File: config.mk
export PLATFORM = ihp-sg13g2
export DESIGN_NAME = uart_rx_framer_flat
export DESIGN_NICKNAME = d
export VERILOG_FILES = /design/src/rtl/uart_rx_framer_pkg.sv /design/src/rtl/uart_rx_framer_if.sv /design/src/rtl/uart_rx_framer_sync_ff.sv /design/src/rtl/uart_rx_framer.sv /design/src/flat_wrapper.sv
export SDC_FILE = /design/constraint.sdc
export NUM_CORES = 1
export LEC_CHECK = 0
export BUFFER_PORTS_ARGS = -buffer_cell sg13g2_buf_2
export CORE_AREA = 30 30 104 125
export DETAILED_ROUTE_END_ITERATION = 7
export DIE_AREA = 0 0 134 155
export PLACE_DENSITY = 0.75
export SLEW_MARGIN = 20
export SYNTH_ARGS = -nofsm -noshare
export SYNTH_HDL_FRONTEND = slang
export SYNTH_SLANG_ARGS = --single-unit
File: constraint.sdc
create_clock -name clk_i -period 1.3 [get_ports clk_i]
set_input_delay 0.195 -clock clk_i [delete_from_list [all_inputs] [get_ports clk_i]]
set_output_delay 0.195 -clock clk_i [all_outputs]
set_load 0.02 [all_outputs]
File: src/rtl/uart_rx_framer_pkg.sv
// Shared constants and types for the UART receive path (also intended for the transmitter).
package uart_rx_framer_pkg;

  // 8N1 framing
  localparam int unsigned DataBits = 8;
  localparam int unsigned IdxW     = $clog2(DataBits);

  // 50 MHz / 115200 baud
  localparam int unsigned DefaultClksPerBit = 434;
  localparam int unsigned DefaultSyncStages = 2;

  typedef enum logic [2:0] {
    StIdle,
    StStart,
    StData,
    StStop,
    StBreak
  } rx_state_e;

endpackage

File: src/rtl/uart_rx_framer_if.sv
// Received-byte handshake and diagnostic pulses between framer and consumer.
interface uart_rx_framer_if;

  logic [uart_rx_framer_pkg::DataBits-1:0] data;
  logic                                    data_valid;
  logic                                    data_ack;
  logic                                    frame_error;
  logic                                    overrun;
  logic                                    busy;

  modport master (
    output data,
    output data_valid,
    output frame_error,
    output overrun,
    output busy,
    input  data_ack
  );

  modport slave (
    input  data,
    input  data_valid,
    input  frame_error,
    input  overrun,
    input  busy,
    output data_ack
  );

endinterface

File: src/rtl/uart_rx_framer_sync_ff.sv
// N-stage synchronizer for asynchronous inputs; resets to 1 (idle level of UART lines/buttons).
module uart_rx_framer_sync_ff #(
  parameter int unsigned Stages = 2
) (
  input  logic clk_i,
  input  logic reset_i,
  input  logic d_i,
  output logic q_o
);

  logic [Stages-1:0] sync_q;

  // Shift the asynchronous input through the flop chain.
  always_ff @(posedge clk_i) begin
    if (reset_i) begin
      sync_q <= '1;
    end else begin
      sync_q <= {sync_q[Stages-2:0], d_i};
    end
  end

  assign q_o = sync_q[Stages-1];

endmodule

File: src/rtl/uart_rx_framer.sv
// 8N1 UART receiver: mid-bit sampling FSM, shift register and single-entry holding register.
module uart_rx_framer
  import uart_rx_framer_pkg::*;
#(
  parameter int unsigned ClksPerBit = DefaultClksPerBit,
  parameter int unsigned SyncStages = DefaultSyncStages
) (
  input  logic             clk_i,
  input  logic             reset_i,
  input  logic             rx_i,
  uart_rx_framer_if.master byte_if
);

  localparam int unsigned       CntW     = $clog2(ClksPerBit);
  localparam logic [CntW-1:0]   HalfLoad = CntW'(ClksPerBit / 2 - 1);
  localparam logic [CntW-1:0]   BitLoad  = CntW'(ClksPerBit - 1);
  localparam logic [IdxW-1:0]   LastIdx  = IdxW'(DataBits - 1);

  logic rx_s;

  rx_state_e             state_q, state_d;
  logic [CntW-1:0]       cnt_q, cnt_d;
  logic [IdxW-1:0]       idx_q, idx_d;
  logic [DataBits-1:0]   shift_q, shift_d;
  logic [DataBits-1:0]   data_q, data_d;
  logic                  valid_q, valid_d;
  logic                  ferr_q, ferr_d;
  logic                  ovr_q, ovr_d;
  logic                  byte_done;

  uart_rx_framer_sync_ff #(
    .Stages (SyncStages)
  ) u_sync (
    .clk_i   (clk_i),
    .reset_i (reset_i),
    .d_i     (rx_i),
    .q_o     (rx_s)
  );

  // Frame FSM: start detection, mid-bit sampling, stop check and break hold-off.
  always_comb begin
    state_d   = state_q;
    cnt_d     = cnt_q;
    idx_d     = idx_q;
    shift_d   = shift_q;
    byte_done = 1'b0;
    ferr_d    = 1'b0;
    unique case (state_q)
      StIdle: begin
        if (!rx_s) begin
          state_d = StStart;
          cnt_d   = HalfLoad;
        end
      end
      StStart: begin
        if (cnt_q == '0) begin
          if (rx_s) begin
            state_d = StIdle;
          end else begin
            state_d = StData;
            idx_d   = '0;
            cnt_d   = BitLoad;
          end
        end else begin
          cnt_d = cnt_q - CntW'(1);
        end
      end
      StData: begin
        if (cnt_q == '0) begin
          shift_d[idx_q] = rx_s;
          cnt_d          = BitLoad;
          if (idx_q == LastIdx) begin
            state_d = StStop;
          end else begin
            idx_d = idx_q + IdxW'(1);
          end
        end else begin
          cnt_d = cnt_q - CntW'(1);
        end
      end
      StStop: begin
        if (cnt_q == '0) begin
          // Leave at mid-stop-bit so a back-to-back start edge is not missed.
          state_d = rx_s ? StIdle : StBreak;
          byte_done = rx_s;
          ferr_d    = !rx_s;
        end else begin
          cnt_d = cnt_q - CntW'(1);
        end
      end
      StBreak: begin
        if (rx_s) begin
          state_d = StIdle;
        end
      end
      default: state_d = StIdle;
    endcase
  end

  // Holding register: a completing byte loads unless the previous one is still unread.
  always_comb begin
    data_d  = data_q;
    valid_d = valid_q;
    ovr_d   = 1'b0;
    if (byte_done) begin
      if (!valid_q || byte_if.data_ack) begin
        data_d  = shift_q;
        valid_d = 1'b1;
      end else begin
        ovr_d = 1'b1;
      end
    end else if (byte_if.data_ack && valid_q) begin
      valid_d = 1'b0;
    end
  end

  // State and datapath registers.
  always_ff @(posedge clk_i) begin
    if (reset_i) begin
      state_q <= StIdle;
      cnt_q   <= '0;
      idx_q   <= '0;
      shift_q <= '0;
      data_q  <= '0;
      valid_q <= 1'b0;
      ferr_q  <= 1'b0;
      ovr_q   <= 1'b0;
    end else begin
      state_q <= state_d;
      cnt_q   <= cnt_d;
      idx_q   <= idx_d;
      shift_q <= shift_d;
      data_q  <= data_d;
      valid_q <= valid_d;
      ferr_q  <= ferr_d;
      ovr_q   <= ovr_d;
    end
  end

  assign byte_if.data        = data_q;
  assign byte_if.data_valid  = valid_q;
  assign byte_if.frame_error = ferr_q;
  assign byte_if.overrun     = ovr_q;
  assign byte_if.busy        = (state_q != StIdle);

endmodule

File: src/flat_wrapper.sv
// flat-port wrapper written by rule: the top's interface ports become plain ports
module uart_rx_framer_flat import uart_rx_framer_pkg::*;
#(
  parameter int unsigned ClksPerBit = DefaultClksPerBit,
  parameter int unsigned SyncStages = DefaultSyncStages
)
  (clk_i, reset_i, rx_i, byte_if_data, byte_if_data_valid, byte_if_frame_error, byte_if_overrun, byte_if_busy, byte_if_data_ack);
  uart_rx_framer_if byte_if_i ();
  input  logic clk_i;
  input  logic reset_i;
  input  logic rx_i;
  output wire logic [$bits(byte_if_i.data)-1:0] byte_if_data;
  output wire logic [$bits(byte_if_i.data_valid)-1:0] byte_if_data_valid;
  output wire logic [$bits(byte_if_i.frame_error)-1:0] byte_if_frame_error;
  output wire logic [$bits(byte_if_i.overrun)-1:0] byte_if_overrun;
  output wire logic [$bits(byte_if_i.busy)-1:0] byte_if_busy;
  input wire logic [$bits(byte_if_i.data_ack)-1:0] byte_if_data_ack;
  assign byte_if_data = byte_if_i.data;
  assign byte_if_data_valid = byte_if_i.data_valid;
  assign byte_if_frame_error = byte_if_i.frame_error;
  assign byte_if_overrun = byte_if_i.overrun;
  assign byte_if_busy = byte_if_i.busy;
  assign byte_if_i.data_ack = byte_if_data_ack;
  uart_rx_framer #(.ClksPerBit(ClksPerBit), .SyncStages(SyncStages)) u_core (.clk_i(clk_i), .reset_i(reset_i), .rx_i(rx_i), .byte_if(byte_if_i));
endmodule
======== After elaboration in Yosys (flattened, before gate mapping) ========
Cells that the tools add are included.
storage, ports and cells
  register bits after elaboration ......... 36
  input port bits ......................... 4
  output and inout bits ................... 12
  word-level logic and storage cells ...... 80
cells by class
  $add $sub $neg .......................... 2
  magnitude comparators ................... 2
  equality and inequality tests ........... 16
  mux-type cells .......................... 29
  bitwise operators ....................... 3
  reductions and logical operators ........ 19
operator list
  kind                                                                                 count
  9-bit 2-to-1 mux                                                                     5
  9-bit case mux with 4 select lines                                                   1
  3-bit 2-to-1 mux                                                                     11
  3-bit case mux with 5 select lines                                                   1
  2-bit inequality test, second input constant                                         6
  9-bit logical NOT                                                                    1
  9-bit by 1-bit subtractor with 9-bit output, second input constant                   1
  8-bit bitwise mux                                                                    1
  2-bit by 1-bit inequality test with 1-bit output, second input constant              4
  1-bit 2-to-1 mux                                                                     7
  3-bit by 2-bit == test with 1-bit output, second input constant                      2
  3-bit == test, second input constant                                                 2
  3-bit case mux with 2 select lines                                                   1
  2-bit AND reduction                                                                  3
  6-bit AND reduction                                                                  1
  5-bit AND reduction                                                                  1
  3-bit by 4-bit less-than comparator with 1-bit output, second input constant         1
  4-bit AND reduction                                                                  1
  2-bit nonzero test                                                                   2
  4-bit nonzero test                                                                   1
  3-bit by 1-bit adder with 3-bit output, second input constant                        1
  1-bit demux with 3-bit select                                                        1
  3-bit by 1-bit == test with 1-bit output, second input constant                      1
  3-bit by 1-bit greater-or-equal comparator with 1-bit output, second input constant  1
  10 further kinds                                                                     14

======== Depth between registers and ports, before layout ========
Gate-level depths: netlist of run 1.
  depth in word-level cells ............... 5
  gate-level depth with buffers ........... 6
  mapped depth without buffers ............ 5

======== Cells and area by module ========
From an unflattened synthesis of run 1, not the netlist that was laid out.
unflattened totals
  cell total of the unflattened synthesis .. 224
  area, all modules ....................... 3,585.2 um^2
modules (own cells, without submodules)
  module                  instances  cells an instance  area each (um^2)  seq. area each (um^2)
  uart_rx_framer          1          219                3,461.8           1,665.6
  uart_rx_framer_sync_ff  1          5                  123.4             98.0

======== Worst setup path before layout of run 1 ========
No wires, ideal clock.
  path type ............................... reg-to-reg
  start point ............................. register u_core.cnt_q[0]
  end point ............................... register u_core.data_q[1], in the netlist u_core.byte_if.data[1]
  arrival ................................. 1.151 ns
  slack ................................... 0.032 ns
  stages on the path, launching flop included .. 7
  period minus slack after synthesis ...... 1.268 ns
  cells stage by stage .................... dfrbpq_1 or4_1 nor4_2 nand4_1 buf_4 mux2_1 and2_1
on the way
  cells in the longest elaborated chain, start to end .. 4
RTL lines
  what                           RTL line               source
  from (decl)                    uart_rx_framer.sv:22   logic [CntW-1:0] cnt_q, cnt_d;
  from (signal assigned)         uart_rx_framer.sv:130  cnt_q <= cnt_d;
  9-bit logical NOT              uart_rx_framer.sv:82   if (cnt_q == '0) begin
  1-bit 2-to-1 mux               uart_rx_framer.sv:82
  1-bit 2-to-1 mux               uart_rx_framer.sv:48   unique case (state_q)
  2-bit AND reduction (no line)  --
  to (signal assigned)           uart_rx_framer.sv:133  data_q <= data_d;
  to (decl)                      uart_rx_framer.sv:25   logic [DataBits-1:0] data_q, data_d;
Every way passes these cells.
A chain may end at the register's enable or synchronous reset.

======== Worst setup path in the final report of run 1 ========
  start point ............................. register u_core.cnt_q[0]
  end point ............................... register u_core.cnt_q[7]
on the way
  cells in the longest elaborated chain, start to end .. 3
  elaborated cells on any way between the ends .. 9
  those cells by class .................... add/sub: 1; eq/ne: 2; mux: 4; reduce/logical: 2
RTL lines
  what                                                                              RTL line
  9-bit by 1-bit subtractor with 9-bit output or 9-bit logical NOT (tied branches)  --
  9-bit 2-to-1 mux, or another cell as far along                                    uart_rx_framer.sv:82
  9-bit case mux with 4 select lines or 4-bit AND reduction (tied branches)         --
Several ways; a longest one is shown, not always the timed one. The select of a mux whose other input is x is not followed.

==> flow_summary_export.csv, run 1 <==
group,metric,value,unit
status,status,"complete, no violations",
timing,finClkSkew,0.00437,ns
global_routing,overflow,0,
placed_design,dp.cells,272,
clock_tree,clk_latency,0.22,ns
floorplan,dieArea,20800,um2
clock_tree,clockRootBuffer,"buf_4",
detailed_routing,detail_route.vias_per_cell,5.57,
run,drv_cap,0,
critical_path,crit_path_max_fanout,4,
synth,syn-instance-count,200,
synth,synth_seq_area_share,51.0,%
global_routing,grt_pass1_wl,9.27,mm
critical_path,r2r_cells,7,
floorplan,fp.dieW,134,um
power_and_ir_drop,p_leak,0.182,uW
synth,ys_ff_latch,36,
timing,rsz0062_at_grt,"no",
timing,hold_viol,0,
timing,slew_violations,0,
placed_design,hpwl,4.75,mm
critical_path,cp.required,1.40,ns
clock_tree,cts.path.max_buffers,2,
timing,drv_fanout,0,
detailed_routing,wl,6.09,mm
finish,drive_gt1_share,11.7,%
critical_path,r2r_start,"u_core.cnt_q[0]",
finish,area_growth,22.2,%
placed_design,gp_congestion,0.468,
critical_path,cp_common_cell,"a21oi_1",
hold_path,hp-start,"rx_i",
clock_tree,holdBufCountCts,0,
critical_path,cp_num_buf_inv,2,
timing,period_share,93.5,%
hold_path,min_path_type,"primary input to flip-flop",
global_routing,grt_max_degree,9,
clock_tree,cts_tree,"done",
critical_path,crit_family,"simple AND/OR/NAND/NOR gates",
floorplan,die_h,155,um
critical_path,reg2reg_to,"u_core.cnt_q[7]",
critical_path,cp_slowest_cell,"or4_1",
critical_path,endpoint_kind,"flip-flop",
clock_tree,cts.sinks,36,
critical_path,slowest_delay,0.24,ns
floorplan,core,6940,um2
floorplan,rows,25,
synth,avgSynthCellArea,17.3,um2
timing,setup_viol,0,
critical_path,crit_chain,"or4_1, nor4_2, buf_2, a21oi_1, buf_1, a21oi_1, nor3_1",
clock_tree,clkTransAtPathRegs,0.04,ns
timing,fmaxAchievable,0.823,GHz
detailed_routing,vias,1621,
clock_tree,cts-buffers-inserted,9,
detailed_routing,wl_per_cell,20.9,um
detailed_routing,drt_iter0_drc,85,
critical_path,path_depth,7,
finish,final_cell_area,4230,um2
synth,syn_area,3460,um2
timing,period_minus_slack,1.21,ns
detailed_routing,detail-route-antenna-nets,0,
synth,yosysUniqueCellTypes,28,
floorplan,io_pins,16,
critical_path,cp.arrival,1.32,ns
detailed_routing,drc_errors,0,
power_and_ir_drop,ir_drop,3540,uV
finish,fin_cells,291,
floorplan,start_util,49.9,%
finish,fin_util,60.9,%
timing,worst_slew_pin_slew,0.231,ns
clock_tree,htree_levels,3,
global_routing,track_usage,4.07,%
critical_path,crit_start,"u_core.cnt_q[0]",
timing,maxSlewHeadroom,90.8,%
critical_path,reg2reg_slack,0.09,ns
placed_design,placed_cell_area,4000,um2
critical_path,cp-start-kind,"flip-flop",
detailed_routing,firstDrtPassIters,4,
global_routing,grt_pass1_vias,1565,
critical_path,crit_type,"flip-flop to flip-flop",
power_and_ir_drop,power_density,567,nW/um2
finish,diodes,0,
global_routing,antenna_found_initial,0,
critical_path,crit_path_end,"u_core.cnt_q[7]",
synth,yosys_warnings,1,
finish,nNetsFinal,293,
placed_design,io_buffers,15,
floorplan,taps,0,
==> kinds of logic (layout without fill, tap and decap cells) <==
logic type	after synthesis	in the layout	share of synthesized area, %
AND/OR/NAND/NOR	103	103	28.0
flip-flops	36	36	51.0
multiplexers	18	18	9.44
other	1	36	0.210
buffers and inverters	13	69	2.78
AO/OA/AOI/OAI	29	29	8.60
==> where the power goes <==
| group | internal (uW) | switching [uW] |
|---|---|---|
| Combinational | 132 | 203 |
| Clock | 262 | 254 |
| Sequential | 1530 | 12.3 |
==> synth_stat cells <==
cell type,instances,area (um2)
nand3b_1,3,38.1
dfrbpq_1,36,1760
a22oi_1,2,21.7
or3_1,3,38.1
nor3_2,1,16.3
nor4_2,2,43.5
tiehi,1,7.26
nand2b_1,5,45.4
mux2_1,18,327
and3_1,2,25.4
nor2b_1,18,163
nor3_1,11,99.8
nand4_1,3,32.7
buf_4,1,14.5
buf_1,7,50.8
a21oi_1,9,81.6
buf_2,1,9.07
or2_1,8,72.6
nor4_1,4,43.5
nand2_1,10,72.6
nand3_1,9,81.6
and2_1,8,72.6
nor2_1,15,109
or4_1,1,14.5
inv_1,4,21.8
a21o_1,4,50.8
o21ai_1,11,99.8
a221oi_1,3,43.5
==> cell type report <==
| class | count | area (um2) |
|---|---|---|
| Clock buffer | 9 | 131 |
| Fill cell | 396 | 2710 |
| Clock inverter | 4 | 21.8 |
| Sequential cell | 36 | 1760 |
| Timing Repair Buffer | 52 | 426 |
| Tie cell | 36 | 261 |
| Inverter | 4 | 21.8 |
| Multi-Input combinational cell | 150 | 1600 |
==> metrics by stage <==
stage                     power, uW  worst slack [ns]  TNS, ns  hold WS (ns)
final                          2400            0.0851        0         0.136
after floorplan                1770            0.0316        0         0.266
after CTS                      2410            0.0429        0         0.124
after global routing           2500            0.0110        0         0.106
after detailed placement       1880           -0.0194  -0.0351         0.272
after global placement         1880            0.0410        0         0.269
==> metal layers <==
layer | up-vias | track usage (%) | wire length [um]
Metal5 | - | 0 | 0
Metal4 | 0 | 0 | 197
Metal3 | 44 | 5.39 | 2230
Metal2 | 700 | 11.6 | 3670
Metal1 | 877 | - | -
==> worst min-delay path by stage <==
| stage | to | slack, ns | cells after the start |
|---|---|---|---|
| after floorplan | u_core.u_sync.sync_q[1] | 0.27 | 1 |
| after global placement | u_core.u_sync.sync_q[1] | 0.27 | 1 |
| after detailed placement | u_core.u_sync.sync_q[1] | 0.27 | 1 |
| after CTS | u_core.u_sync.sync_q[0] | 0.12 | 2 |
| after global routing | u_core.u_sync.sync_q[0] | 0.11 | 2 |
| final | u_core.u_sync.sync_q[0] | 0.14 | 2 |
==> cell usage in the layout (no fill, tap or decap), types with 5 or more instances in the layout <==
| master | count |
|---|---|
| and2_1 | 8 |
| or2_1 | 8 |
| dfrbpq_1 | 36 |
| buf_1 | 31 |
| inv_1 | 8 |
| mux2_1 | 18 |
| nor2_1 | 15 |
| buf_4 | 11 |
| o21ai_1 | 11 |
| nand2_1 | 10 |
| tiehi | 36 |
| nor2b_1 | 18 |
| a21oi_1 | 9 |
| nand2b_1 | 5 |
| nor3_1 | 11 |
| nand3_1 | 9 |
| buf_2 | 19 |
==> flip-flops by register name (all words and copies together), names as in the netlist <==
name / count
u_core.byte_if.frame_error: 1
u_core.byte_if.data_valid: 1
u_core.u_sync.sync_q: 2
u_core.state_q: 3
u_core.shift_q: 8
u_core.byte_if.data: 8
u_core.cnt_q: 9
u_core.idx_q: 3
u_core.byte_if.overrun: 1
==> timing repair <==
| item | in CTS | in global routing |
|---|---|---|
| gates resized for setup | 0 | 5 |
| pin swaps | 1 | 4 |
| endpoints found under the setup margin | 4 | 9 |
| setup buffers | 1 | 5 |
No activity file was read; power rests on OpenSTA's default activity.
==> inputs of run 2 (changes only) <==
Settings changed: RECOVER_POWER from default to 100.
==> run 2 against run 1 <==
- clock power about the same
- critical path type unchanged
- largest power group unchanged
- power decreased by 0.16%
- utilization decreased by 0.37 points
- critical endpoint unchanged
- via count decreased by 0.12%
- largest cell class unchanged
- maximum frequency decreased by 0.20%
==> flow_summary_export.csv, run 2 (synthesis gave the netlist of run 1 again) <==
group,metric,value,unit
critical_path,cp_num_buf_inv,2,
global_routing,antenna_found_initial,0,
timing,period_share,93.6,%
placed_design,io_buffers,15,
critical_path,cp-start-kind,"flip-flop",
critical_path,slowest_delay,0.24,ns
global_routing,overflow,0,
placed_design,place_worst_setup_slack,-0.0194,ns
clock_tree,htree_levels,3,
floorplan,taps,0,
timing,maxSlewHeadroom,90.8,%
global_routing,track_usage,4.07,%
detailed_routing,drt_iter0_drc,105,
timing,slew_violations,0,
detailed_routing,detail_route.vias_per_cell,5.56,
finish,final_common_cell,"buf_1",
critical_path,cp.arrival,1.32,ns
critical_path,crit_type,"flip-flop to flip-flop",
timing,hold_viol,0,
finish,nNetsFinal,293,
finish,n_fill_cell,404,
timing,period_minus_slack,1.22,ns
floorplan,rows,25,
run,drv_cap,0,
floorplan,core,6940,um2
detailed_routing,vias,1619,
timing,finClkSkew,0.00549,ns
clock_tree,clkTransAtPathRegs,0.04,ns
timing,worst_slew_pin_slew,0.232,ns
detailed_routing,wl_per_cell,20.9,um
floorplan,die_h,155,um
power_and_ir_drop,p_leak,0.181,uW
clock_tree,cts.path.max_buffers,2,
critical_path,crit_family,"simple AND/OR/NAND/NOR gates",
critical_path,crit_chain,"or4_1, nor4_2, buf_2, a21oi_1, buf_1, a21oi_1, nor3_1",
clock_tree,holdBufCountCts,0,
global_routing,grt_pass1_wl,9.27,mm
timing,fmaxAchievable,0.821,GHz
critical_path,cp_common_cell,"a21oi_1",
clock_tree,cts-buffers-inserted,9,
critical_path,crit_path_max_fanout,4,
timing,setup_viol,0,
detailed_routing,wl,6.08,mm
floorplan,start_util,49.9,%
status,status,"complete, no violations",
global_routing,grt_max_degree,9,
floorplan,io_pins,16,
finish,area_growth,21.5,%
finish,diodes,0,
finish,drive_gt1_share,6.87,%
detailed_routing,firstDrtPassIters,4,
timing,rsz0062_at_grt,"no",
placed_design,gp_congestion,0.468,
power_and_ir_drop,power_density,570,nW/um2
floorplan,fp.dieW,134,um
power_and_ir_drop,ir_drop,3560,uV
critical_path,endpoint_kind,"flip-flop",
critical_path,cp_slowest_cell,"or4_1",
finish,largest_reg_flops,9,
clock_tree,clockRootBuffer,"buf_4",
timing,drv_fanout,0,
finish,fin_util,60.6,%
timing,fin_ws,0.0827,ns
clock_tree,clk_latency,0.23,ns
detailed_routing,detail-route-antenna-nets,0,
power_and_ir_drop,finalPower,2390,uW
detailed_routing,drc_errors,0,
clock_tree,cts.sinks,36,
floorplan,dieArea,20800,um2
finish,layout_common_cells,"45 x buf_1, 36 x dfrbpq_1, 36 x tiehi",
clock_tree,cts_tree,"done",
placed_design,hpwl,4.75,mm
global_routing,grt_pass1_vias,1565,
hold_path,min_path_type,"primary input to flip-flop",
critical_path,cp.required,1.40,ns
finish,top_register,"u_core.cnt_q",
[run 2: changes by cell type in the layout (fill, tap and decap cells not counted)]
cell,delta
buf_1,+14
buf_2,-14
[run 2: per-layer routing]
layer | vias up | share of wire [%] | routed length, um | global-route usage, %
Metal3 | 38 | 37 | 2230 | 5.39
Metal1 | 876 | - | - | -
Metal2 | 705 | 60 | 3660 | 11.6
Metal4 | 0 | 3.1 | 186 | 0
Metal5 | - | 0 | 0 | 0
[run 2: timing repair]
action | CTS | global route
endpoints found under the setup margin | 4 | 9
gates resized for setup | 0 | 5
setup buffers | 1 | 5
pin swaps | 1 | 4
[run 2: layout make-up]
class                           count  area, um2  share of cell area (%)
Clock buffer                        9        131                    3.11
Timing Repair Buffer               52        401                    9.54
Sequential cell                    36       1760                    42.0
Multi-Input combinational cell    150       1600                    38.2
Tie cell                           36        261                    6.21
Inverter                            4       21.8                   0.518
Clock inverter                      4       21.8                   0.518
[run 2: path summary, 6_finish.rpt]
| kind | from | endpoint | slack, ns | cells after the start |
|---|---|---|---|---|
| setup / recovery | u_core.cnt_q[0] | u_core.cnt_q[7] | 0.08 | 7 |
| hold / removal | rx_i | u_core.u_sync.sync_q[0] | 0.13 | 2 |
| setup reg to reg | u_core.cnt_q[0] | u_core.cnt_q[7] | 0.08 | 7 |
| hold reg to reg | u_core.u_sync.sync_q[0] | u_core.u_sync.sync_q[1] | 0.28 | 1 |
[run 2: power breakdown]
| part | switching [uW] | internal [uW] | total, uW |
|---|---|---|---|
| sequential | 12.5 | 1530 | 1550 |
| clock | 254 | 262 | 516 |
| combinational | 202 | 129 | 331 |
[run 2: per-stage QoR]
step	hold WS, ns	cell area [um2]	instances	TNS [ns]
2_1_floorplan	0.266	3710	235	0
3_3_place_gp	0.269	4000	272	0
3_5_place_dp	0.272	4000	272	-0.0351
4_1_cts	0.124	4160	286	0
5_1_grt	0.106	4200	291	0
6_report	0.135	4200	291	0
==> inputs of run 3 (changes only) <==
==> constraint.sdc (replaced) <==
create_clock -name clk_i -period 1.3 [get_ports clk_i]
set_input_delay 0.13 -clock clk_i [delete_from_list [all_inputs] [get_ports clk_i]]
set_output_delay 0.13 -clock clk_i [all_outputs]
set_load 0.02 [all_outputs]
==> run 3 against run 2 <==
- register-to-register slack hardly changed
- die area stayed put
- sequential power hardly changed
- maximum frequency down 1.1%
- power grew 0.85%
- combinational power up 3%
- clock power increased by 2%
- via count down 1.4%
- utilization down 0.60 points
- critical path depth down 1
- worst setup slack worse by 0.014 ns
- wire length down 0.72%
- critical path type unchanged
==> flow_summary_export.csv, run 3 (synthesis gave the netlist of run 1 again) <==
group,metric,value,unit
clock_tree,htree_levels,3,
floorplan,die_h,155,um
timing,rsz0062_at_grt,"no",
run,drv_cap,0,
timing,fin_ws,0.0686,ns
floorplan,core,6940,um2
timing,period_share,94.7,%
detailed_routing,firstDrtPassIters,4,
timing,fmaxAchievable,0.812,GHz
timing,tns,0,ns
critical_path,r2r_start,"u_core.cnt_q[0]",
finish,diodes,0,
global_routing,grt-busiest-layer,"Metal2",
detailed_routing,wl,6.04,mm
hold_path,hp-start,"rx_i",
global_routing,grtUsagemetal3,5.77,%
detailed_routing,drt_iter0_drc,82,
finish,layout_common_cells,"42 x buf_1, 36 x dfrbpq_1, 36 x tiehi",
critical_path,crit_type,"flip-flop to flip-flop",
timing,period_minus_slack,1.23,ns
global_routing,antenna_found_initial,0,
timing,slew_violations,0,
clock_tree,cts.sinks,36,
detailed_routing,detail_route.vias_per_cell,5.56,
global_routing,track_usage,4.16,%
detailed_routing,drc_errors,0,
placed_design,hpwl,4.77,mm
placed_design,place_worst_setup_slack,0.0353,ns
placed_design,gp_congestion,0.468,
finish,area_growth,20.3,%
global_routing,grtUsagemetal2,11.5,%
timing,worst_slew_pin_slew,0.237,ns
floorplan,rows,25,
timing,drv_fanout,0,
global_routing,grt_max_degree,9,
critical_path,cp-start-kind,"flip-flop",
status,status,"complete, no violations",
floorplan,dieArea,20800,um2
global_routing,overflow,0,
clock_tree,clk_latency,0.22,ns
critical_path,cp.required,1.40,ns
global_routing,grt.metal4_usage,0,%
clock_tree,clkTransAtPathRegs,0.04,ns
timing,hold_viol,0,
detailed_routing,wl_per_cell,21.0,um
clock_tree,clockRootBuffer,"buf_4",
clock_tree,cts-buffers-inserted,9,
critical_path,crit_path_max_fanout,5,
finish,drive_gt1_share,6.62,%
critical_path,reg2reg_slack,0.07,ns
finish,final_cell_area,4160,um2
clock_tree,cts.path.max_buffers,2,
floorplan,io_pins,16,
placed_design,io_buffers,15,
global_routing,grt_pass1_vias,1551,
power_and_ir_drop,ir_drop,7720,uV
hold_path,holdPathEnd,"u_core.u_sync.sync_q[0]",
global_routing,grt_pass1_wl,9.59,mm
placed_design,placed_cell_area,4010,um2
clock_tree,cts_tree,"done",
timing,setup_viol,0,
detailed_routing,vias,1596,
hold_path,min_path_type,"primary input to flip-flop",
floorplan,start_util,49.9,%
finish,final_common_cell,"buf_1",
finish,n_fill_cell,394,
timing,finClkSkew,0.00376,ns
finish,largest_reg_flops,9,
critical_path,r2r_cells,6,
floorplan,taps,0,
finish,top_register,"u_core.cnt_q",
hold_path,min_path_cells,2,
critical_path,reg2reg_to,"u_core.shift_q[3]",
timing,maxSlewHeadroom,90.5,%
power_and_ir_drop,power_density,580,nW/um2
critical_path,cp.arrival,1.33,ns
finish,nNetsFinal,289,
floorplan,fp.dieW,134,um
critical_path,endpoint_kind,"flip-flop",
clock_tree,holdBufCountCts,0,
power_and_ir_drop,p_leak,0.186,uW
detailed_routing,detail-route-antenna-nets,0,
==> run 3: changes by cell type in the layout (fill, tap and decap cells not counted) <==
cell | before | now
a21oi_1 | 9 | 8
a21oi_2 | 0 | 1
buf_1 | 45 | 42
buf_4 | 11 | 10
nor4_1 | 3 | 4
nor4_2 | 3 | 2
==> run 3: routing by layer <==
metal	share of wire, %	vias to the layer above	routed length, um
Metal2	59	687	3590
Metal4	2.9	0	176
Metal3	38	36	2270
Metal5	0	-	0
Metal1	-	873	-
==> run 3: stage by stage <==
| step | utilization (%) | hold WS (ns) | instances | power [uW] |
|---|---|---|---|---|
| floorplan | - | 0.235 | 235 | 1770 |
| global placement | 57.7 | 0.268 | 272 | 1880 |
| detailed placement | 57.7 | 0.276 | 272 | 1880 |
| CTS | 59.9 | 0.0633 | 285 | 2410 |
| global route | 60.0 | 0.0439 | 287 | 2510 |
| finish | 60.0 | 0.0761 | 287 | 2410 |
==> run 3: final cells by class <==
cell class              count  area (um2)  area share (%)
repair buffers             48         365            8.76
clock inverters             4        21.8           0.523
clock buffers               9         131            3.14
inverters                   4        21.8           0.523
multi-input cells         150        1600            38.4
flip-flops and latches     36        1760            42.4
tie cells                  36         261            6.28
==> run 3: worst max-delay path by stage <==
stage / end / cells past startpoint / startpoint / slack (ns)
after detailed placement: u_core.byte_if.data[1] / 6 / u_core.cnt_q[0] / 0.04
after floorplan: u_core.byte_if.data[1] / 6 / u_core.cnt_q[0] / 0.03
after global placement: u_core.byte_if.data[5] / 6 / u_core.cnt_q[0] / 0.04
after CTS: u_core.byte_if.data[5] / 6 / u_core.cnt_q[0] / 0.003
after global routing: u_core.shift_q[5] / 7 / u_core.cnt_q[0] / 0.006
final: u_core.shift_q[3] / 6 / u_core.cnt_q[0] / 0.07
==> run 3: power breakdown <==
part           internal (uW)  total [uW]  switching, uW
sequential              1530        1550           12.6
combinational            135         342            207
clock                    263         526            263
total                   1930        2410            483
==> run 3: worst max-delay path, stage by stage (launching register included) <==
cell and delay (ns):
dfrbpq_1 0.18, or4_1 0.23, nor4_2 0.17, buf_2 0.15
buf_2 0.10, nand4_1 0.13, mux2_1 0.16
==> run 3: repair_timing <==
item,CTS,global route
endpoints found under the hold margin,0,0
setup buffers,0,2
gates resized for setup,0,4
endpoints found under the setup margin,0,17
